===== config.mk =====
export PLATFORM = asap7
export DESIGN_NAME = uart_frame_assembler_flat
export DESIGN_NICKNAME = d
export VERILOG_FILES = /design/src/rtl/bridge_pkg.sv /design/src/rtl/uart_frame_assembler_if.sv /design/src/rtl/frame_fifo.sv /design/src/rtl/uart_frame_assembler.sv /design/src/flat_wrapper.sv
export SDC_FILE = /design/constraint.sdc
export NUM_CORES = 1
export LEC_CHECK = 0
export ABC_AREA = 0
export BUFFER_PORTS_ARGS = -buffer_cell BUFx2_ASAP7_75t_R
export CORE_MARGIN = 1
export CORE_UTILIZATION = 54
export CORNER = TC
export DETAILED_ROUTE_END_ITERATION = 8
export GPL_ROUTABILITY_DRIVEN = 0
export PLACE_DENSITY = 0.73
export SETUP_SLACK_MARGIN = 2.0
export SKIP_LAST_GASP = 1
export SLEW_MARGIN = 25
export SYNTH_ARGS = -nofsm -noshare
export SYNTH_HDL_FRONTEND = slang
export SYNTH_SLANG_ARGS = --single-unit

===== constraint.sdc =====
# times in ps, capacitances in fF
create_clock -name clk -period 380 [get_ports clk]
set_input_delay 38 -clock clk [delete_from_list [all_inputs] [get_ports clk]]
set_output_delay 38 -clock clk [all_outputs]
set_load 5 [all_outputs]

===== src/rtl/bridge_pkg.sv =====
// Shared frame geometry, command codes and FSM states for the UART bridge.
// Frame timeout in the assembler is enabled by defining FRAME_TIMEOUT_EN.
package bridge_pkg;

  localparam int FRAME_W     = 56;
  localparam int FRAME_BYTES = 7;

  localparam logic [4:0] SYNC_DEFAULT = 5'b10110;

  typedef enum logic [2:0] {
    WREQ = 3'd2,
    RREQ = 3'd3,
    RRES = 3'd4
  } cmd_e;

  typedef enum logic [1:0] {
    S_IDLE,
    S_COLLECT,
    S_PUSH
  } asm_state_e;

  function automatic logic sync_ok(
    input logic [7:0] b,
    input logic [4:0] s
  );
    return b[7:3] == s;
  endfunction

endpackage


===== src/rtl/uart_frame_assembler_if.sv =====
// Byte-in / frame-out bundle between UART receiver, assembler
// and command decoder.
interface uart_frame_assembler_if;
  import bridge_pkg::*;

  logic [7:0]         rx_data;
  logic               rx_valid;
  logic               rx_err;
  logic               rd_en;
  logic [FRAME_W-1:0] frame_data;
  logic               empty;
  logic               full;
  logic               frame_err;
  logic               overflow;

  modport master (
    output rx_data, rx_valid, rx_err, rd_en,
    input  frame_data, empty, full, frame_err, overflow
  );

  modport slave (
    input  rx_data, rx_valid, rx_err, rd_en,
    output frame_data, empty, full, frame_err, overflow
  );

endinterface


===== src/rtl/frame_fifo.sv =====
// DEPTH x FRAME_W frame buffer with a registered read port that
// holds the last popped frame until the next pop.
module frame_fifo
  import bridge_pkg::*;
#(
  parameter int DEPTH = 4
) (
  input  logic               clk,
  input  logic               rst,
  input  logic               push,
  input  logic               pop,
  input  logic [FRAME_W-1:0] din,
  output logic [FRAME_W-1:0] dout,
  output logic               empty,
  output logic               full
);

  localparam int AW = $clog2(DEPTH);

  logic [AW-1:0]      wptr_q, wptr_d;
  logic [AW-1:0]      rptr_q, rptr_d;
  logic [AW:0]        cnt_q, cnt_d;
  logic [FRAME_W-1:0] mem_q [DEPTH];
  logic [FRAME_W-1:0] mem_d [DEPTH];
  logic [FRAME_W-1:0] dout_q, dout_d;
  logic               do_pop, do_push;

  assign empty = (cnt_q == '0);
  assign full  = (cnt_q == (AW+1)'(DEPTH));
  assign dout  = dout_q;

  // A pop frees the slot, so a push while full is legal alongside it.
  always_comb begin
    do_pop  = pop && !empty;
    do_push = push && (!full || do_pop);
    wptr_d  = wptr_q;
    rptr_d  = rptr_q;
    cnt_d   = cnt_q;
    dout_d  = dout_q;
    mem_d   = mem_q;
    if (do_push) begin
      mem_d[wptr_q] = din;
      wptr_d        = wptr_q + AW'(1);
    end
    if (do_pop) begin
      dout_d = mem_q[rptr_q];
      rptr_d = rptr_q + AW'(1);
    end
    if (do_push && !do_pop) cnt_d = cnt_q + 1'b1;
    if (do_pop && !do_push) cnt_d = cnt_q - 1'b1;
  end

  always_ff @(posedge clk or negedge rst) begin
    if (!rst) begin
      wptr_q <= '0;
      rptr_q <= '0;
      cnt_q  <= '0;
      dout_q <= '0;
      for (int i = 0; i < DEPTH; i++) mem_q[i] <= '0;
    end else begin
      wptr_q <= wptr_d;
      rptr_q <= rptr_d;
      cnt_q  <= cnt_d;
      dout_q <= dout_d;
      mem_q  <= mem_d;
    end
  end

endmodule


===== src/rtl/uart_frame_assembler.sv =====
// Assembles seven UART bytes (MSB first) into a 56-bit frame and queues it.
// Define FRAME_TIMEOUT_EN to abort frames idle for TIMEOUT_CYCLES.
module uart_frame_assembler
  import bridge_pkg::*;
#(
  parameter int         DEPTH          = 4,
  parameter logic [4:0] SYNC           = SYNC_DEFAULT,
  parameter int         TIMEOUT_CYCLES = 1024
) (
  input logic             clk,
  input logic             rst,
  uart_frame_assembler_if.slave bus
);

  asm_state_e         state_q, state_d;
  logic [2:0]         cnt_q, cnt_d;
  logic [FRAME_W-1:0] frame_q, frame_d;
  logic               ferr_q, ferr_d;
  logic               ovf_q, ovf_d;
  logic               push;

`ifdef FRAME_TIMEOUT_EN
  localparam int TW = $clog2(TIMEOUT_CYCLES);
  logic [TW-1:0] tmo_q, tmo_d;
`endif

  always_comb begin
    state_d = state_q;
    cnt_d   = cnt_q;
    frame_d = frame_q;
    ferr_d  = 1'b0;
    ovf_d   = 1'b0;
    push    = 1'b0;
`ifdef FRAME_TIMEOUT_EN
    tmo_d   = '0;
`endif
    unique case (state_q)
      // PUSH also acts as IDLE for a byte arriving right behind the frame.
      S_IDLE, S_PUSH: begin
        if (state_q == S_PUSH) begin
          push  = !bus.full || bus.rd_en;
          ovf_d = !push;
        end
        state_d = S_IDLE;
        cnt_d   = '0;
        if (bus.rx_valid) begin
          if (sync_ok(bus.rx_data, SYNC)) begin
            frame_d = {{(FRAME_W-8){1'b0}}, bus.rx_data};
            cnt_d   = 3'd1;
            state_d = S_COLLECT;
          end else begin
            ferr_d = 1'b1;
          end
        end
      end
      S_COLLECT: begin
        if (bus.rx_err) begin
          ferr_d  = 1'b1;
          cnt_d   = '0;
          state_d = S_IDLE;
        end else if (bus.rx_valid) begin
          frame_d = {frame_q[FRAME_W-9:0], bus.rx_data};
          cnt_d   = cnt_q + 3'd1;
          if (cnt_q == 3'(FRAME_BYTES - 1)) state_d = S_PUSH;
        end
`ifdef FRAME_TIMEOUT_EN
        else if (tmo_q == TW'(TIMEOUT_CYCLES - 1)) begin
          ferr_d  = 1'b1;
          cnt_d   = '0;
          state_d = S_IDLE;
        end else begin
          tmo_d = tmo_q + TW'(1);
        end
`endif
      end
      default: state_d = S_IDLE;
    endcase
  end

  always_ff @(posedge clk or negedge rst) begin
    if (!rst) begin
      state_q <= S_IDLE;
      cnt_q   <= '0;
      frame_q <= '0;
      ferr_q  <= 1'b0;
      ovf_q   <= 1'b0;
`ifdef FRAME_TIMEOUT_EN
      tmo_q   <= '0;
`endif
    end else begin
      state_q <= state_d;
      cnt_q   <= cnt_d;
      frame_q <= frame_d;
      ferr_q  <= ferr_d;
      ovf_q   <= ovf_d;
`ifdef FRAME_TIMEOUT_EN
      tmo_q   <= tmo_d;
`endif
    end
  end

  assign bus.frame_err = ferr_q;
  assign bus.overflow  = ovf_q;

  frame_fifo #(.DEPTH(DEPTH)) u_fifo (
    .clk  (clk),
    .rst  (rst),
    .push (push),
    .pop  (bus.rd_en),
    .din  (frame_q),
    .dout (bus.frame_data),
    .empty(bus.empty),
    .full (bus.full)
  );

endmodule


===== src/flat_wrapper.sv =====
// flat-port wrapper written by rule: the top's interface ports become plain ports
module uart_frame_assembler_flat import bridge_pkg::*;
#(
  parameter int         DEPTH          = 4,
  parameter logic [4:0] SYNC           = SYNC_DEFAULT,
  parameter int         TIMEOUT_CYCLES = 1024
)
  (clk, rst, bus_rx_data, bus_rx_valid, bus_rx_err, bus_rd_en, bus_frame_data, bus_empty, bus_full, bus_frame_err, bus_overflow);
  uart_frame_assembler_if bus_i ();
  input logic clk;
  input logic rst;
  input wire logic [$bits(bus_i.rx_data)-1:0] bus_rx_data;
  input wire logic [$bits(bus_i.rx_valid)-1:0] bus_rx_valid;
  input wire logic [$bits(bus_i.rx_err)-1:0] bus_rx_err;
  input wire logic [$bits(bus_i.rd_en)-1:0] bus_rd_en;
  output wire logic [$bits(bus_i.frame_data)-1:0] bus_frame_data;
  output wire logic [$bits(bus_i.empty)-1:0] bus_empty;
  output wire logic [$bits(bus_i.full)-1:0] bus_full;
  output wire logic [$bits(bus_i.frame_err)-1:0] bus_frame_err;
  output wire logic [$bits(bus_i.overflow)-1:0] bus_overflow;
  assign bus_i.rx_data = bus_rx_data;
  assign bus_i.rx_valid = bus_rx_valid;
  assign bus_i.rx_err = bus_rx_err;
  assign bus_i.rd_en = bus_rd_en;
  assign bus_frame_data = bus_i.frame_data;
  assign bus_empty = bus_i.empty;
  assign bus_full = bus_i.full;
  assign bus_frame_err = bus_i.frame_err;
  assign bus_overflow = bus_i.overflow;
  uart_frame_assembler #(.DEPTH(DEPTH), .SYNC(SYNC), .TIMEOUT_CYCLES(TIMEOUT_CYCLES)) u_core (.clk(clk), .rst(rst), .bus(bus_i));
endmodule

---- Word-level counts from Yosys, hierarchy flattened ----
Index checks and enable logic that the tools add are counted.
storage, ports and cells
  word-level logic and storage cells ...... 86
  memories kept ........................... 0
  ROM bits ................................ 0
  memory bits (writable) .................. 0
  output and inout bits ................... 60
  input bits .............................. 13
  bits in registers ....................... 350
  bits in latches ......................... 0
operators by class
  multipliers ............................. 0
  eq/ne operators ......................... 11
  shifts and indexed selects .............. 0
  $add $sub $neg .......................... 5
  bitwise gates (word level) .............. 2
  reduce and logical (&&, ||, !) cells .... 20
  divide/modulo/power cells ............... 0
  $lt $le $gt $ge ......................... 3
  muxes and demuxes ....................... 32
operators with widths
  cell                                                         count
  two-way mux 56 bit                                           7
  bitwise mux 224 bit                                          1
  binary-select mux 56 bit (select 2 bit)                      1
  demux 56 bit (select 2 bit)                                  1
  one-hot mux 56 bit (2 select lines)                          1
  two-way mux 3 bit                                            5
  two-way mux 1 bit                                            9
  two-way mux 2 bit                                            4
  adder 3 x 1 -> 3 bit (second input constant)                 2
  equality test 3 bit (second input constant)                  2
  greater-or-equal comparator 3 bit (second input constant)    2
  != test 2 bit (second input constant)                        3
  inverter 2 -> 3 bit                                          2
  one-hot mux 3 bit (2 select lines)                           1
  equality test 5 bit (second input constant)                  1
  logical AND 1 bit                                            5
  zero test 1 bit                                              5
  AND reduction 5 bit                                          1
  adder 2 x 1 -> 2 bit (second input constant)                 2
  one-hot mux 2 bit (2 select lines)                           1
  AND reduction 2 bit                                          2
  nonzero test 2 bit                                           2
  zero test 3 bit                                              1
  less-than comparator 3 x 1 -> 1 bit (second input constant)  1
  10 further kinds                                             11

---- Longest topological paths before layout ----
Gate-level depths: netlist of run 1.
  depth after elaboration ................. 9
  depth in mapped cells ................... 9
  depth with buffers taken out ............ 4

---- Cells and area by module ----
Synthesis of run 1 repeated with hierarchy kept, for this count alone.
unflattened totals
  cells, all modules ...................... 1767
  area, all modules ....................... 256.637 sq um
by module, submodules not included
  module                cells an instance  sequential area each (sq um)  area each (sq um)  instances
  frame_fifo            1470               108.796                       213.291            1
  uart_frame_assembler  297                23.882                        43.346             1

---- Worst setup path before layout of run 1 ----
OpenSTA, ideal clock, no wires.
  path kind ............................... reg2reg
  start ................................... register u_core.state_q[1]
  end ..................................... register u_core.frame_q[48]
  arrival ................................. 239.7 ps
  setup time .............................. 28.3 ps
  period minus slack after synthesis ...... 268.0 ps
  path slack .............................. 112.0 ps
  data required time ...................... 351.7 ps
  stages on the path, launching flop included .. 8
  cell sequence ........................... DFFASRHQNx1 BUFx4f INVx3 OR4x1 BUFx3 BUFx3 OR4x1 OAI21x1
on the way
  cells in the longest elaborated chain, start to end .. 4
  elaborated cells between the ends (all ways) .. 11
  classes of those cells .................. eq/ne: 6; mux: 1; reduce/logical: 4
RTL lines
  what                                                            line                        text
  from (decl)                                                     uart_frame_assembler.sv:15  asm_state_e state_q, state_d;
  from (signal assigned)                                          uart_frame_assembler.sv:91  state_q <= state_d;
  equality test 2 bit / zero test 2 bit (equally long branches)   uart_frame_assembler.sv:37  unique case (state_q)
  OR reduction 2 bit                                              uart_frame_assembler.sv:37
  != test 2 x 1 -> 1 bit (no line), or another cell as far along  n/a
  AND reduction 5 bit (no line)                                   n/a
  to (signal assigned)                                            uart_frame_assembler.sv:93  frame_q <= frame_d;
  to (decl)                                                       uart_frame_assembler.sv:17  logic [FRAME_W-1:0] frame_q, frame_d;
Several ways; a longest one is shown, not always the timed one.
A chain may end at the register's enable or synchronous reset.

---- Worst setup path in the final report of run 1 ----
  start ................................... register u_core.u_fifo.cnt_q[0]
  end ..................................... register u_core.u_fifo.mem_q[140] (netlist name)
on the way
  cells in the longest elaborated chain, start to end .. 6
  elaborated cells between the ends (all ways) .. 10
  classes of those cells .................. eq/ne: 1; mux: 2; reduce/logical: 7
RTL lines
  what                    line                                          text
  from (decl)             frame_fifo.sv:22                              logic [AW:0] cnt_q, cnt_d;
  from (signal assigned)  frame_fifo.sv:63                              cnt_q <= cnt_d;
  equality test 3 bit     frame_fifo.sv:29                              assign full = (cnt_q == (AW+1)'(DEPTH));
  zero test 1 bit         frame_fifo.sv:35, uart_frame_assembler.sv:41
  logical OR 1 bit        uart_frame_assembler.sv:41                    push = !bus.full || bus.rd_en;
  two-way mux 1 bit       uart_frame_assembler.sv:40                    if (state_q == S_PUSH) begin
  two-way mux 1 bit       uart_frame_assembler.sv:37
  logical AND 1 bit (*)   frame_fifo.sv:35                              do_push = push && (!full || do_pop);
  to (signal assigned)    frame_fifo.sv:65                              mem_q <= mem_d;
  to (decl)               frame_fifo.sv:23                              logic [FRAME_W-1:0] mem_q [DEPTH];
Mark *: on every way between the ends. The rest lies on a longest branch, timed or not.

==> results of run 1 <==
critical path, delay by kind of cell, from the launching register on:
family,cells,cell delay (ps)
compound gates,2,84
buf+inv,1,47
flops,1,84
simple gates,2,75
cells in the final DEF, fill, tap and decap left out, types with 2 or more instances in the layout:
master and n:
AND2x2 7, AND3x1 215, AO21x1 27, AOI21x1 212
BUFx10 8, BUFx16f 18, BUFx2 101, BUFx3 22
BUFx6f 12, BUFx8 7, DFFASRHQNx1 350, INVx1 193
INVx3 4, INVx4 2, NAND2x1 123, NOR2x1 4
OA211x2 124, OA21x2 75, OAI21x1 49, OR2x2 2
OR3x1 59, OR4x1 51, TIEHIx1 350, XNOR2x2 4
logic make-up (layout without fill, tap and decap cells):
group / Yosys count / count (layout) / synth area share [%]
buffers and inverters: 345 / 371 / 8.65
XOR/XNOR: 4 / 4 / 0.254
flip-flops: 350 / 350 / 52.6
AO/OA/AOI/OAI: 491 / 491 / 22.0
AND/OR/NAND/NOR: 465 / 465 / 16.5
other: 1 / 350 / 0.0173
power groups by stage:
stage / registers (uW) / logic [uW] / clock network [uW]
finish: 1250 / 1090 / 817
global route: 1260 / 1140 / 852
CTS: 1250 / 1090 / 822
detailed placement: 1280 / 1080 / 0
global placement: 1280 / 1070 / 0
floorplan: 1250 / 896 / 0
registers in the layout, indices dropped and copies added (netlist names):
name,flops
u_core.bus.overflow,1
u_core.cnt_q,3
u_core.u_fifo.cnt_q,3
u_core.u_fifo.mem_q,224
u_core.u_fifo.wptr_q,2
u_core.state_q,2
u_core.frame_q,56
u_core.u_fifo.rptr_q,2
u_core.u_fifo.dout,56
u_core.bus.frame_err,1
stage by stage:
step / util, % / power (uW)
2_1_floorplan: - / 2140
3_3_place_gp: 58.6 / 2350
3_5_place_dp: 58.6 / 2360
4_1_cts: 60.9 / 3170
5_1_grt: 60.9 / 3250
6_report: 60.9 / 3160
metal layers:
metal / vias up / GRT usage (%) / wire length [um]
M1: 6009 / - / -
M2: 9642 / 27.8 / 1790
M3: 1302 / 24.0 / 2700
M4: 82 / 2.10 / 678
M5: 0 / 1.22 / 79
M6: 0 / 0 / 0
M7: - / 0 / 0
worst max path at each step:
stage / from / end / slack (ps) / cells after the start
3_5_place_dp: u_core.u_fifo.cnt_q[0] / u_core.u_fifo.mem_q[152] / 58 / 5
5_1_grt: u_core.u_fifo.cnt_q[0] / u_core.u_fifo.mem_q[155] / 39 / 5
3_3_place_gp: u_core.u_fifo.cnt_q[2] / u_core.u_fifo.mem_q[5] / 60 / 5
4_1_cts: u_core.state_q[1] / u_core.u_fifo.mem_q[6] / 55 / 5
2_1_floorplan: u_core.state_q[1] / u_core.frame_q[48] / 112 / 7
6_report: u_core.u_fifo.cnt_q[0] / u_core.u_fifo.mem_q[140] / 46 / 5
area by class of cell:
class	instances	area, sq um	area share, %
clock buffers	29	7.61	2.72
multi-input cells	960	97.8	34.9
repair buffers	140	12.5	4.46
well taps	158	4.61	1.65
flip-flops and latches	350	133	47.4
tie cells	350	15.3	5.47
clock inverters	7	0.846	0.302
inverters	195	8.57	3.06
what timing repair did:
item,CTS,global route
hold buffers,27,2
setup buffers,0,0
endpoints found under the hold margin,95,2
==> impl_metrics.json, run 1 <==
{
  "outcome": "finished, final reports clean",
  "grt_setup_unrepaired": "false",
  "fin_crit_sh_pct": 88.0,
  "cts_tree": "built",
  "start_util_pct": 54.9,
  "max_freq_ghz": 2.99,
  "grt_max_degree": 154,
  "rrSetupSlack_ps": 46,
  "clk_pin_slew_worst_paths_ps": 16,
  "final_cells": 2189,
  "ff2ff_path_depth": 5,
  "yosys-top-cells-area": "DFFASRHQNx1 (53%), AOI21x1 (9.8%), AND3x1 (7.5%)",
  "num_vias": 17035,
  "ys_async_sr_fraction_pct": 100,
  "worstPathCellList": "NAND2x1 > OA211x2 > NAND2x2 > BUFx6f > AOI21x1",
  "power.switching_uw": 1130,
  "intPower_uw": 2030,
  "remaining_drc_errors": 0,
  "cp.arrival_ps": 400,
  "ys_types": 31,
  "cp-start-kind": "flip-flop",
  "dp.cells": 2124,
  "fin_nets": 2030,
  "critPathMaxStageDelay_ps": 84,
  "place_ws_ps": 57.8,
  "drive_gt1_share_pct": 19.3,
  "cts_max_path_buffers": 3,
  "nFillCells": 2389,
  "peakVddDrop_v": 0.00857,
  "min_to": "u_core.frame_q[6]",
  "cts-buffers-inserted": 20,
  "holdWs_ps": 4.14,
  "syn2layout_area_growth_pct": 10.9,
  "required_ps": 445,
  "finalSetupViolCount": 0,
  "die_w_um": 23.6,
  "power_frac_clock_pct": 25.9,
  "via_per_inst": 7.78,
  "yosysSeqAreaShare_pct": 52.6,
  "hold_viol_final": 0,
  "power.static_leakage_uw": 0.214,
  "rr_startpoint": "u_core.u_fifo.cnt_q[0]",
  "wire_per_inst_um": 2.40,
  "switching_share_pct": 35.8,
  "grt_usage_pct": 11.3,
  "yosysMostFrequentCell": "DFFASRHQNx1",
  "wl_um": 5250,
  "min-delay-start": "bus_rx_data[6]",
  "tns_ps": 0,
  "synthTopCellsByCount": "DFFASRHQNx1 (350), AND3x1 (215), AOI21x1 (212)",
  "fin_ws_ps": 45.6,
  "power_density_nw_per_um2": 11300,
  "synth-seq-cells": 350,
  "p_seq_share_pct": 39.7,
  "diodes": 0,
  "root_buffer": "BUFx8",
  "cpMaxStageDelayCell": "DFFASRHQNx1",
  "grt-ovfl-total": 0,
  "die_area_sq_um": 558,
  "fp.dieH_um": 23.6,
  "fp-row-count": 79,
  "cts_max_level": 1,
  "hold_path_class": "input pin to flip-flop",
  "min_path_cells": 4,
  "criticalPathCategory": "flip-flop to flip-flop",
  "pwr-share-comb_pct": 34.4,
  "placed_area_sq_um": 269,
  "syn_inst": 1656,
  "drv_slew": 0,
  "clk_latency_ps": 92,
  "numClockSinks": 350,
  "synth_top_area_cell": "DFFASRHQNx1",
  "first_pass_iters": 5,
  "drt_iter0_markers": 463,
  "ant_nets": 0,
  "grt_pass1_wl_um": 8250,
  "tightest_slew_ps": 182,
  "grt_pass1_vias": 15339,
  "syn_avg_cell_area_sq_um": 0.152,
  "portBuffers": 72,
  "crit_fanout": 30,
  "fin_crit_ps": 334,
  "coreArea_sq_um": 460,
  "ys.warnings.count": 1,
  "synth_top_area_share_pct": 52.6,
  "relSlewSlack_pct": 43.1,
  "syn_area_sq_um": 252,
  "r2r_end": "u_core.u_fifo.mem_q[140]",
  "cp-end-kind": "flip-flop",
  "dp_hpwl_um": 3040,
  "io-pin-count": 73,
  "stdcell_area_sq_um": 280,
  "skew_ps": 10.0,
  "drv_cap": 0,
  "ys.flop_type": "DFFASRHQNx1"
}
(Power assumes the default switching activity.)
==> run 2, diff against run 1 <==
- CELL_PAD_IN_SITES_DETAIL_PLACEMENT: default -> 1
- CELL_PAD_IN_SITES_GLOBAL_PLACEMENT: default -> 1
- PLACE_DENSITY: 0.73 -> default
- PLACE_DENSITY_LB_ADDON: default -> 0.1
==> run 2 against run 1 <==
Core utilization increased by 0.18 points. Final area increased by 0.30%. Highest routed layer unchanged. First-iteration DRC count rose by 6.7%. Critical endpoint is now u_core.u_fifo.mem_q[21]. Clock power up 0.9%.
==> impl_metrics.json, run 2 (same netlist as run 1, synthesis figures left out) <==
{
  "cp.arrival_ps": 431,
  "r2r_end": "u_core.u_fifo.mem_q[21]",
  "portBuffers": 72,
  "critPathTopFamily": "flip-flops",
  "die_w_um": 23.6,
  "die_area_sq_um": 558,
  "hold_viol_final": 0,
  "diodes": 0,
  "drv_slew": 0,
  "grt_max_degree": 154,
  "m2Wirelength_um": 2010,
  "drv_cap": 0,
  "fp.dieH_um": 23.6,
  "rrSetupSlack_ps": 13,
  "criticalPathCategory": "flip-flop to flip-flop",
  "grt_setup_unrepaired": "false",
  "nFillCells": 3167,
  "wl_um": 5750,
  "first_pass_iters": 4,
  "min_path_cells": 5,
  "max_freq_ghz": 2.73,
  "skew_ps": 9.47,
  "cpMaxStageDelayCell": "DFFASRHQNx1",
  "start_util_pct": 54.9,
  "final_cell_mix": "DFFASRHQNx1 (350), TIEHIx1 (350), AND3x1 (215), AOI21x1 (212), INVx1 (193)",
  "grt_pass1_wl_um": 8950,
  "fin_ws_ps": 13.3,
  "cts_tree": "built",
  "peakVddDrop_v": 0.00623,
  "coreArea_sq_um": 460,
  "required_ps": 445,
  "cts_max_path_buffers": 3,
  "hold_path_class": "input pin to flip-flop",
  "dr_wl_m4_um": 629,
  "remaining_drc_errors": 0,
  "largest_register_ffs": 224,
  "root_buffer": "BUFx8",
  "ant_nets": 0,
  "fin_crit_ps": 367,
  "cp-end-kind": "flip-flop",
  "fin_nets": 2034,
  "via_per_inst": 7.90,
  "wire_per_inst_um": 2.62,
  "worstPathCellList": "OR2x2 > OA211x2 > BUFx24 > AND3x1 > AOI21x1",
  "syn2layout_area_growth_pct": 11.2,
  "cts_setup_buffers": 0,
  "drt_iter0_markers": 494,
  "place_ws_ps": 50.2,
  "fp-row-count": 79,
  "power.static_leakage_uw": 0.217,
  "cp-start-kind": "flip-flop",
  "relSlewSlack_pct": 31.2,
  "grt_usage_pct": 12.4,
  "final_cells": 2191,
  "cts-buffers-inserted": 20,
  "drive_gt1_share_pct": 19.4,
  "clk_latency_ps": 93,
  "worst-path-buf-inv": 1,
  "min-delay-start": "bus_rx_data[4]",
  "power_density_nw_per_um2": 11300,
  "ff2ff_path_depth": 5,
  "fin_crit_sh_pct": 96.5,
  "io-pin-count": 73,
  "rr_startpoint": "u_core.u_fifo.cnt_q[2]",
  "clk_pin_slew_worst_paths_ps": 18,
  "crit_fanout": 86,
  "wl_m3_um": 3020,
  "outcome": "finished, final reports clean",
  "finalSetupViolCount": 0,
  "grt-ovfl-total": 0,
  "min_to": "u_core.frame_q[4]",
  "dp.cells": 2125,
  "hold_buffers": 31,
  "tightest_slew_ps": 220,
  "numClockSinks": 350,
  "dp_hpwl_um": 3390,
  "num_vias": 17311,
  "grt_pass1_vias": 15999,
  "cts_max_level": 1,
  "regMostFlops": "u_core.u_fifo.mem_q",
  "critPathMaxStageDelay_ps": 83,
  "tns_ps": 0
}
## run 2: cell count changes in the layout (fill, tap and decap cells not counted)
cell	change
BUFx3	-1
INVx3	-1
BUFx24	+2
BUFx2	+3
INVx5	-1
CKINVDCx10	-1
INVx4	-2
BUFx8	+3
## run 2: worst reg2reg max path, stage by stage, from the launching register on
cell and delay, ps:
DFFASRHQNx1 83, OR2x2 33, OA211x2 61, BUFx24 54
AND3x1 96, AOI21x1 13
## run 2: report_power, final
| part | switching (uW) | internal (uW) |
|---|---|---|
| Clock | 378 | 446 |
| Combinational | 633 | 465 |
| Sequential | 123 | 1140 |
## run 2: metal layers
metal	GRT usage (%)	share of wire, %	up-vias
M3	27.2	53	1205
M6	0	0	0
M1	-	-	6015
M4	1.80	11	76
M2	30.1	35	10015
M7	0	0	-
M5	1.35	1.5	0
## run 2: worst max path at each step
stage / startpoint / endpoint / slack (ps) / depth (start not counted)
floorplan: u_core.state_q[1] / u_core.frame_q[48] / 112 / 7
global placement: u_core.u_fifo.cnt_q[2] / u_core.u_fifo.mem_q[61] / 54 / 5
detailed placement: u_core.u_fifo.cnt_q[2] / u_core.u_fifo.mem_q[5] / 50 / 5
CTS: u_core.u_fifo.cnt_q[2] / u_core.u_fifo.mem_q[56] / 45 / 5
global route: u_core.u_fifo.cnt_q[0] / u_core.u_fifo.mem_q[7] / 22 / 5
finish: u_core.u_fifo.cnt_q[2] / u_core.u_fifo.mem_q[21] / 13 / 5
## run 2: cell type report
cell class | instances | area [sq um] | share of cell area, %
inverter | 195 | 8.57 | 3.05
timing repair buffer | 144 | 13.5 | 4.81
clock inverter | 2 | 0.146 | 0.0519
tie | 350 | 15.3 | 5.45
sequential | 350 | 133 | 47.3
multi-input combinational | 960 | 97.8 | 34.8
clock buffer | 32 | 8.14 | 2.90
tap | 158 | 4.61 | 1.64
## run 2: metrics by stage
stage                     util [%]  cell area (sq um)  hold WS, ps  power (uW)
after CTS                     61.1                281        0.250        3190
after global routing          61.1                281        0.598        3270
final                         61.1                281         3.63        3180
after global placement        58.8                270         57.4        2360
after floorplan                  -                268         16.8        2140
after detailed placement      58.8                270         58.3        2370
